<file path="src/rtl/peecc_pkg.sv">
// rtl/peecc_pkg.sv - shared UART framing constants and FSM state types for the PEECC pipeline
package peecc_pkg;

   localparam logic       START_BIT      = 1'b0;
   localparam logic       STOP_BIT       = 1'b1;
   localparam int         DATA_BITS      = 8;
   localparam logic [7:0] DEFAULT_HEADER = 8'hA5;

   typedef enum logic [2:0] {
      IDLE,
      LOAD,
      SEND,
      WAIT,
      FINISH
   } top_state_t;

   typedef enum logic [1:0] {
      B_IDLE,
      B_START,
      B_DATA,
      B_STOP
   } byte_state_t;

endpackage

</file>
<file path="src/rtl/result_uart_tx_if.sv">
// rtl/result_uart_tx_if.sv - controller <-> result reporter handshake and UART line
interface result_uart_tx_if #(
   parameter int NUM_BYTES = 8
) ();

   logic                   start_tx;
   logic [NUM_BYTES*8-1:0] results;
   logic                   tx_serial;
   logic                   tx_busy;
   logic                   tx_finish;

   modport master (
      output start_tx,
      output results,
      input  tx_serial,
      input  tx_busy,
      input  tx_finish
   );

   modport slave (
      input  start_tx,
      input  results,
      output tx_serial,
      output tx_busy,
      output tx_finish
   );

endinterface

</file>
<file path="src/rtl/uart_tx_byte.sv">
// rtl/uart_tx_byte.sv - 8N1 byte serializer with a one-deep hold slot for gapless chaining
module uart_tx_byte
   import peecc_pkg::*;
#(
   parameter int CLKS_PER_BIT = 868
) (
   input  logic       clk,
   input  logic       reset,
   input  logic       go,
   input  logic [7:0] data,
   output logic       tx_serial,
   output logic       byte_busy,
   output logic       byte_done
);

   localparam int            CW      = (CLKS_PER_BIT > 1) ? $clog2(CLKS_PER_BIT) : 1;
   localparam logic [CW-1:0] CNT_MAX = CW'(CLKS_PER_BIT - 1);

   byte_state_t   state;
   logic [CW-1:0] cnt;
   logic [2:0]    bit_idx;
   logic [7:0]    sh;
   logic [7:0]    hold;
   logic          pend;

   // High during the final cycle of the stop bit, so the sequencer can react on the same edge the line goes idle.
   assign byte_done = (state == B_STOP) && (cnt == '0);

   always_ff @(posedge clk) begin
      if (reset) begin
         state     <= B_IDLE;
         cnt       <= '0;
         bit_idx   <= '0;
         sh        <= '0;
         hold      <= '0;
         pend      <= 1'b0;
         tx_serial <= STOP_BIT;
         byte_busy <= 1'b0;
      end else begin
         // A go while a byte is on the line is parked and picked up right after the stop bit.
         if (go && state != B_IDLE) begin
            pend <= 1'b1;
            hold <= data;
         end
         case (state)
            B_IDLE: begin
               if (go) begin
                  sh        <= data;
                  cnt       <= CNT_MAX;
                  tx_serial <= START_BIT;
                  byte_busy <= 1'b1;
                  state     <= B_START;
               end
            end
            B_START: begin
               if (cnt != '0) begin
                  cnt <= cnt - 1'b1;
               end else begin
                  cnt       <= CNT_MAX;
                  bit_idx   <= '0;
                  tx_serial <= sh[0];
                  state     <= B_DATA;
               end
            end
            B_DATA: begin
               if (cnt != '0) begin
                  cnt <= cnt - 1'b1;
               end else begin
                  cnt <= CNT_MAX;
                  if (bit_idx == 3'(DATA_BITS - 1)) begin
                     tx_serial <= STOP_BIT;
                     state     <= B_STOP;
                  end else begin
                     bit_idx   <= bit_idx + 1'b1;
                     sh        <= {1'b0, sh[7:1]};
                     tx_serial <= sh[1];
                  end
               end
            end
            B_STOP: begin
               if (cnt != '0) begin
                  cnt <= cnt - 1'b1;
               end else if (pend) begin
                  pend      <= 1'b0;
                  sh        <= hold;
                  cnt       <= CNT_MAX;
                  tx_serial <= START_BIT;
                  state     <= B_START;
               end else begin
                  tx_serial <= STOP_BIT;
                  byte_busy <= 1'b0;
                  state     <= B_IDLE;
               end
            end
            default: state <= B_IDLE;
         endcase
      end
   end

endmodule

</file>
<file path="src/rtl/result_uart_tx.sv">
// rtl/result_uart_tx.sv - frames the result word as HEADER + payload bytes over 8N1 UART
module result_uart_tx
   import peecc_pkg::*;
#(
   parameter int         CLKS_PER_BIT = 868,
   parameter int         NUM_BYTES    = 8,
   parameter logic [7:0] HEADER       = DEFAULT_HEADER
) (
   input logic            clk,
   input logic            reset,
   result_uart_tx_if.slave bus
);

   localparam int            IW       = $clog2(NUM_BYTES + 1);
   localparam logic [IW-1:0] LAST_IDX = IW'(NUM_BYTES);

   top_state_t             state;
   logic                   start_q;
   logic [IW-1:0]          idx;
   logic                   last_run;
   logic [NUM_BYTES*8-1:0] payload;
   logic                   go;
   logic [7:0]             byte_data;
   logic                   finish_r;
   logic                   ser_tx;
   logic                   ser_busy;
   logic                   ser_done;

   uart_tx_byte #(
      .CLKS_PER_BIT(CLKS_PER_BIT)
   ) u_byte (
      .clk      (clk),
      .reset    (reset),
      .go       (go),
      .data     (byte_data),
      .tx_serial(ser_tx),
      .byte_busy(ser_busy),
      .byte_done(ser_done)
   );

   assign bus.tx_serial = ser_tx;
   assign bus.tx_busy   = ser_busy;
   assign bus.tx_finish = finish_r;

   // The next byte is queued into the serializer one byte ahead; last_run marks that the final byte is on the line.
   always_ff @(posedge clk) begin
      if (reset) begin
         state     <= IDLE;
         start_q   <= 1'b0;
         idx       <= '0;
         last_run  <= 1'b0;
         payload   <= '0;
         go        <= 1'b0;
         byte_data <= '0;
         finish_r  <= 1'b0;
      end else begin
         start_q  <= bus.start_tx;
         go       <= 1'b0;
         finish_r <= 1'b0;
         case (state)
            IDLE: begin
               if (bus.start_tx && !start_q) begin
                  payload  <= bus.results;
                  idx      <= '0;
                  last_run <= 1'b0;
                  state    <= LOAD;
               end
            end
            LOAD: begin
               go <= 1'b1;
               if (idx == '0) begin
                  byte_data <= HEADER;
               end else begin
                  byte_data <= payload[7:0];
                  payload   <= payload >> 8;
               end
               state <= SEND;
            end
            SEND: state <= WAIT;
            WAIT: begin
               if (idx == '0) begin
                  idx   <= idx + 1'b1;
                  state <= LOAD;
               end else if (ser_done) begin
                  if (idx != LAST_IDX) begin
                     idx   <= idx + 1'b1;
                     state <= LOAD;
                  end else if (!last_run) begin
                     last_run <= 1'b1;
                  end else begin
                     finish_r <= 1'b1;
                     state    <= FINISH;
                  end
               end
            end
            FINISH: state <= IDLE;
            default: state <= IDLE;
         endcase
      end
   end

endmodule

</file>
<file path="src/flat_wrapper.sv">
// flat-port wrapper written by rule: the top's interface ports become plain ports
module result_uart_tx_flat import peecc_pkg::*;
#(
   parameter int         CLKS_PER_BIT = 868,
   parameter int         NUM_BYTES    = 8,
   parameter logic [7:0] HEADER       = DEFAULT_HEADER
)
  (clk, reset, bus_start_tx, bus_results, bus_tx_serial, bus_tx_busy, bus_tx_finish);
  result_uart_tx_if #(.NUM_BYTES(NUM_BYTES)) bus_i ();
  input logic clk;
  input logic reset;
  input wire logic [$bits(bus_i.start_tx)-1:0] bus_start_tx;
  input wire logic [$bits(bus_i.results)-1:0] bus_results;
  output wire logic [$bits(bus_i.tx_serial)-1:0] bus_tx_serial;
  output wire logic [$bits(bus_i.tx_busy)-1:0] bus_tx_busy;
  output wire logic [$bits(bus_i.tx_finish)-1:0] bus_tx_finish;
  assign bus_i.start_tx = bus_start_tx;
  assign bus_i.results = bus_results;
  assign bus_tx_serial = bus_i.tx_serial;
  assign bus_tx_busy = bus_i.tx_busy;
  assign bus_tx_finish = bus_i.tx_finish;
  result_uart_tx #(.CLKS_PER_BIT(CLKS_PER_BIT), .NUM_BYTES(NUM_BYTES), .HEADER(HEADER)) u_core (.clk(clk), .reset(reset), .bus(bus_i));
endmodule
</file>
<file path="config.mk">
export PLATFORM = asap7
export DESIGN_NAME = result_uart_tx_flat
export DESIGN_NICKNAME = d
export VERILOG_FILES = /design/src/rtl/peecc_pkg.sv /design/src/rtl/result_uart_tx_if.sv /design/src/rtl/uart_tx_byte.sv /design/src/rtl/result_uart_tx.sv /design/src/flat_wrapper.sv
export SDC_FILE = /design/constraint.sdc
export NUM_CORES = 1
export LEC_CHECK = 0
export ABC_AREA = 0
export BUFFER_PORTS_ARGS = -buffer_cell BUFx2_ASAP7_75t_R
export CAP_MARGIN = 15
export CORE_UTILIZATION = 59
export CORNER = TC
export DETAILED_ROUTE_END_ITERATION = 6
export HOLD_SLACK_MARGIN = 2.0
export PLACE_DENSITY_LB_ADDON = 0.2
export SLEW_MARGIN = 0
export SYNTH_ARGS = -nofsm -noshare
export SYNTH_HDL_FRONTEND = slang
export SYNTH_SLANG_ARGS = --single-unit
</file>
<file path="constraint.sdc">
# times in ps, capacitances in fF
create_clock -name clk -period 340 [get_ports clk]
set_input_delay 68 -clock clk [delete_from_list [all_inputs] [get_ports clk]]
set_output_delay 68 -clock clk [all_outputs]
set_load 2 [all_outputs]
</file>
==> impl_metrics.tcl, run 1 <==
set metrics [dict create \
    drc_errors 0 \
    cts.path.max_buffers 2 \
    drt_pass1_iterations 4 \
    synth_nets 674 \
    clock.fmax_ghz 3.21 \
    antenna_cells 0 \
    ys_warn_count 1 \
    powerDensity_nw_per_um2 15500 \
    final_common_cell "DFFHQNx1" \
    r2r-end "u_core.payload[24]" \
    dp_cells 732 \
    rsz0062_at_grt "no" \
    netlist_top_cells_area "DFFHQNx1 40%, AOI211x1 12%, OA211x2 12%" \
    cp-start-kind "register" \
    initial_utilization_pct 59.9 \
    cts_setup_buffers 0 \
    grt_pass1_wl_um 2430 \
    ctsResizeCount 0 \
    async_reset_ff_share_pct 0 \
    setup_viol 0 \
    syn-cell-area_um2 85.0 \
    maxCapViolCount 0 \
    drtIter0Drc 174 \
    totalWireLength_um 1460 \
    antenna_left 0 \
    die_x_um 14.0 \
    endpoint_kind "register" \
    clock_latency_ps 86 \
    postCtsHoldBufs 0 \
    htree_levels 4 \
    power.leakage_uw 0.0809 \
    final-hold-violation-count 0 \
    reg2reg_from "u_core.idx[2]" \
    dp_hpwl_um 1030 \
    max_slew.worst_pin.slew_ps 141 \
    setup-tns-final_ps 0 \
    wl_per_cell_um 1.91 \
    hold_path_class "input port to register" \
    clkTransAtPathRegs_ps 13 \
    fin_crit_sh_pct 91.7 \
    synth_area_leader_cell "DFFHQNx1" \
    gr-total-overflow 0 \
    layout.nets 730 \
    worstRegToRegCells 6 \
    ios 70 \
    synth.top_cell.area_share_pct 40.2 \
    critPathArrivalTime_ps 375 \
    dieHeight_um 14.0 \
    slew_headroom_pct 55.9 \
    synthCells 607 \
    yosysUniqueCellTypes 37 \
    worst_clock_skew_ps 8.10 \
    cts.sink_count 117 \
    ff2ff_setup_slack_ps 28 \
    grt_max_degree 42 \
    crit_end "u_core.payload[24]" \
    status "complete, no violations" \
    path_class "register to register" \
    root_buffer "BUFx4" \
    ys_seq_elements 117 \
    holdWs_ps 8.68 \
    placementRows 44 \
    required_ps 403 \
    drive_gt1_share_pct 38.1 \
    vias 5606 \
    min_period_ps 312 \
    ir_drop_mv 5.35 \
    cp_max_fo 22 \
    numCtsBuffers 17 \
    place_congestion 0.563 \
    synth_area_per_cell_um2 0.140 \
    most-common-layout-cells "117 x DFFHQNx1, 88 x NAND2x1, 86 x OA211x2" \
    instances_no_fill 763 \
    nFillCells 671 \
    portBuffers 69 \
    via_per_inst 7.35 \
    final_max_slew_viol_count 0 \
    area_growth_pct 13.1 \
    yosysSeqAreaShare_pct 40.2 \
    grt_pass1_vias 5434 \
    core_um2 142 \
    grt_use_total_pct 9.46 \
    ys.flop_type "DFFHQNx1" \
    die_area_um2 196 \
    critPathLaunch "u_core.idx[2]" \
    cts_tree "built" \
]
-- sequential cells by signal, summed over array words and instances (netlist names) --
register and cells:
u_core.u_byte.hold 8, u_core.bus.tx_finish 1, u_core.u_byte.byte_busy 1, u_core.state 3, u_core.u_byte.state 2, u_core.last_run 1, u_core.u_byte.sh 8, u_core.idx 4
u_core.start_q 1, u_core.go 1, u_core.byte_data 8, u_core.u_byte.tx_serial 1, u_core.u_byte.pend 1, u_core.payload 64, u_core.u_byte.bit_idx 3, u_core.u_byte.cnt 10
-- final cells by class --
class / instances / area, µm² / share of cell area (%)
multi-input cells: 386 / 44.3 / 46.1
flip-flops and latches: 117 / 34.1 / 35.5
repair buffers: 89 / 7.20 / 7.49
clock buffers: 28 / 5.42 / 5.64
well taps: 88 / 2.57 / 2.67
inverters: 52 / 2.27 / 2.37
clock inverters: 3 / 0.248 / 0.258
-- where the power goes --
group	total (µW)	internal, µW	switching (µW)	leakage (µW)
clock	494	327	167	0.00825
combinational	435	198	236	0.0466
sequential	564	513	50.8	0.0261
total	1490	1040	454	0.0809
-- worst min path at each step --
stage | start | slack (ps) | to | cells after the start
after CTS | bus_start_tx | 9 | u_core.start_q | 2
after floorplan | u_core.payload[10] | 55 | u_core.payload[10] | 1
after detailed placement | u_core.payload[15] | 57 | u_core.payload[15] | 1
final | bus_start_tx | 9 | u_core.start_q | 2
after global routing | bus_start_tx | 6 | u_core.start_q | 2
after global placement | u_core.payload[23] | 57 | u_core.payload[23] | 1
-- critical path: stages, from the launching register on --
cell	delay [ps]
DFFHQNx1	63
AND4x2	54
NOR3x2	26
OR2x2	52
BUFx6f	35
OA211x2	40
AOI211x1	15
-- through the flow --
stage,instance area (µm²),power [µW],setup WS [ps],utilization [%]
after floorplan,85.0,964,60.0,-
after global placement,90.4,1000,37.2,63.8
after detailed placement,90.4,1010,34.1,63.8
after CTS,96.1,1500,32.2,67.8
after global routing,96.1,1540,16.2,67.8
final,96.1,1490,28.4,67.8
-- cell families (layout without fill, tap and decap cells) --
logic type | Yosys count | in the layout | synth area share [%]
compound gates | 210 | 210 | 32.9
xor+xnor | 1 | 1 | 0.189
buf+inv | 104 | 172 | 7.72
simple gates | 175 | 175 | 19.0
flops | 117 | 117 | 40.2
-- Yosys cell counts (7+ instances only) --
library cell	n
AND2x2	25
AND3x1	8
AND4x1	7
AO21x1	23
AO22x1	8
AOI211x1	60
AOI21x1	7
BUFx2	42
DFFHQNx1	117
INVx1	52
NAND2x1	88
NOR2x1	10
OA211x2	86
OR2x2	10
OR3x1	12
-- layer usage --
layer	track usage (%)	vias to the layer above	routed length [µm]
M7	0	-	0
M6	0	0	0
M5	2.42	0	41
M4	4.33	50	118
M3	18.7	255	723
M2	20.7	3014	572
M1	-	2287	-
Note: power is estimated with default switching activity, not from simulation.
==> run 2: changes to the inputs <==
--- a/config.mk
+++ b/config.mk
@@ -12,7 +12,9 @@
 export CORNER = TC
 export DETAILED_ROUTE_END_ITERATION = 6
 export HOLD_SLACK_MARGIN = 2.0
+export MAX_ROUTING_LAYER = M5
 export PLACE_DENSITY_LB_ADDON = 0.2
+export REMOVE_ABC_BUFFERS = 1
 export SLEW_MARGIN = 0
 export SYNTH_ARGS = -nofsm -noshare
 export SYNTH_HDL_FRONTEND = slang
==> run 2 against run 1 <==
  * Via count grew 0.34%
  * Wire length did not move
  * Clock power up 25%
  * Count of clock-buffer cells in the layout grew 1
  * Clock skew is 3.2 ps lower
  * Non-clock buffer count down 4
  * Critical path type unchanged
  * Combinational power is essentially flat
  * Core utilization grew 0.91 points
  * Largest power group is now the clock network
  * Sequential cell count stayed put
==> impl_metrics.tcl, run 2 (same netlist as run 1, synthesis figures left out) <==
set metrics [dict create \
    antenna_cells 0 \
    clkTransAtPathRegs_ps 14 \
    dp_hpwl_um 963 \
    wl_per_cell_um 1.91 \
    powerDensity_nw_per_um2 16600 \
    power_uw 1620 \
    wl_m2_um 600 \
    grt_max_degree 81 \
    power.leakage_uw 0.0832 \
    cts.sink_count 117 \
    slew_headroom_pct 36.8 \
    r2r-end "u_core.payload[2]" \
    cts_tree "built" \
    required_ps 401 \
    placementRows 44 \
    drc_errors 0 \
    htree_levels 4 \
    most-common-layout-cells "117 x DFFHQNx1, 88 x NAND2x1, 86 x OA211x2" \
    ff2ff_setup_slack_ps 19 \
    crit_end "u_core.payload[2]" \
    core_um2 142 \
    portBuffers 69 \
    final-hold-violation-count 0 \
    hold_path_class "input port to register" \
    fin_crit_sh_pct 94.5 \
    setup-tns-final_ps 0 \
    ctsResizeCount 0 \
    path_buf_inv 1 \
    grt_use_total_pct 12.3 \
    grt_pass1_vias 5517 \
    initial_utilization_pct 59.9 \
    final_common_cell "DFFHQNx1" \
    die_area_um2 196 \
    worstRegToRegCells 6 \
    placed_area_um2 90.1 \
    final_max_slew_viol_count 0 \
    wl_m4_um 76 \
    route.m3.wl_um 730 \
    largest-register "u_core.payload" \
    min_period_ps 321 \
    cts.path.max_buffers 2 \
    status "complete, no violations" \
    endpoint_kind "register" \
    totalWireLength_um 1460 \
    cts_setup_buffers 0 \
    reg2reg_from "u_core.idx[2]" \
    area_growth_pct 14.6 \
    drive_gt1_share_pct 37.8 \
    numCtsBuffers 17 \
    path_class "register to register" \
    die_x_um 14.0 \
    via_per_inst 7.40 \
    drtIter0Drc 148 \
    path_cells "AND4x2 -> NOR3x2 -> OR2x2 -> BUFx3 -> OA211x2 -> AOI211x1" \
    place_congestion 0.576 \
    pre_cts_slack_ps 32.9 \
    cp-start-kind "register" \
    cp_max_fo 21 \
    maxCapViolCount 0 \
    largest_reg_flops 64 \
    ir_drop_mv 4.66 \
    drt_pass1_iterations 4 \
    holdWs_ps 24.0 \
    critical_path.max_stage_delay_ps 65 \
    clock_latency_ps 83 \
    worstHoldStart "bus_results[57]" \
    max_slew.worst_pin.slew_ps 202 \
    vias 5625 \
    layout.nets 726 \
    clock.fmax_ghz 3.11 \
    antenna_left 0 \
    gr-total-overflow 0 \
    dieHeight_um 14.0 \
    final.setup.worst_slack_ps 18.5 \
    setup_viol 0 \
    slowest_stage "DFFHQNx1" \
    critPathLaunch "u_core.idx[2]" \
    fin_area_um2 97.4 \
    crit_cells 6 \
    critPathTopFamily "simple AND/OR/NAND/NOR gates" \
    worst_clock_skew_ps 4.93 \
    reg.largest.list "u_core.payload: 64 flops, u_core.u_byte.cnt: 10 flops" \
    rsz0062_at_grt "no" \
    root_buffer "BUFx4" \
    ios 70 \
    grt_pass1_wl_um 2440 \
    critPathArrivalTime_ps 382 \
]
-- run 2: cell type report --
cell class / count / area, µm²
clock inverters: 3 / 0.248
clock buffers: 29 / 6.95
well taps: 88 / 2.57
repair buffers: 85 / 6.95
multi-input cells: 386 / 44.3
flip-flops and latches: 117 / 34.1
fillers: 679 / 44.4
inverters: 52 / 2.27
-- run 2: worst min-delay path by stage --
stage | endpoint | slack (ps) | cells after the start
after floorplan | u_core.payload[10] | 55 | 1
after global placement | u_core.payload[22] | 57 | 1
after detailed placement | u_core.payload[11] | 57 | 1
after CTS | u_core.start_q | 4 | 2
after global routing | u_core.start_q | 18 | 3
final | u_core.payload[57] | 24 | 3
-- run 2: power breakdown --
part | total (µW) | internal [µW] | switching (µW) | leakage (µW)
Sequential | 563 | 513 | 49.9 | 0.0261
Clock | 618 | 437 | 180 | 0.0109
Combinational | 436 | 199 | 237 | 0.0461
-- run 2: per-layer routing --
layer  global-route usage [%]  part of all wire (%)  vias up
M7                          -                     0        -
M6                          -                     0        0
M5                       3.52                   3.2        0
M4                       3.23                   5.2       60
M3                       18.6                    50      217
M2                       21.0                    41     3068
M1                          -                     -     2280
-- run 2: tightest hold or removal path, delay by kind of cell --
kind                   cells  cell delay [ps]
buffers and inverters      1               15
AND/OR/NAND/NOR            1               18
AO/OA/AOI/OAI              1               20
-- run 2: timing repair --
item / in CTS / in global routing
hold endpoints to repair: 0 / 1
hold buffers: 0 / 1
setup endpoints to repair: 0 / 0
-- run 2: through the flow --
stage / cells / util [%]
floorplan: 555 / -
global placement: 727 / 63.6
detailed placement: 727 / 63.6
CTS: 759 / 68.6
global route: 760 / 68.7
finish: 760 / 68.7
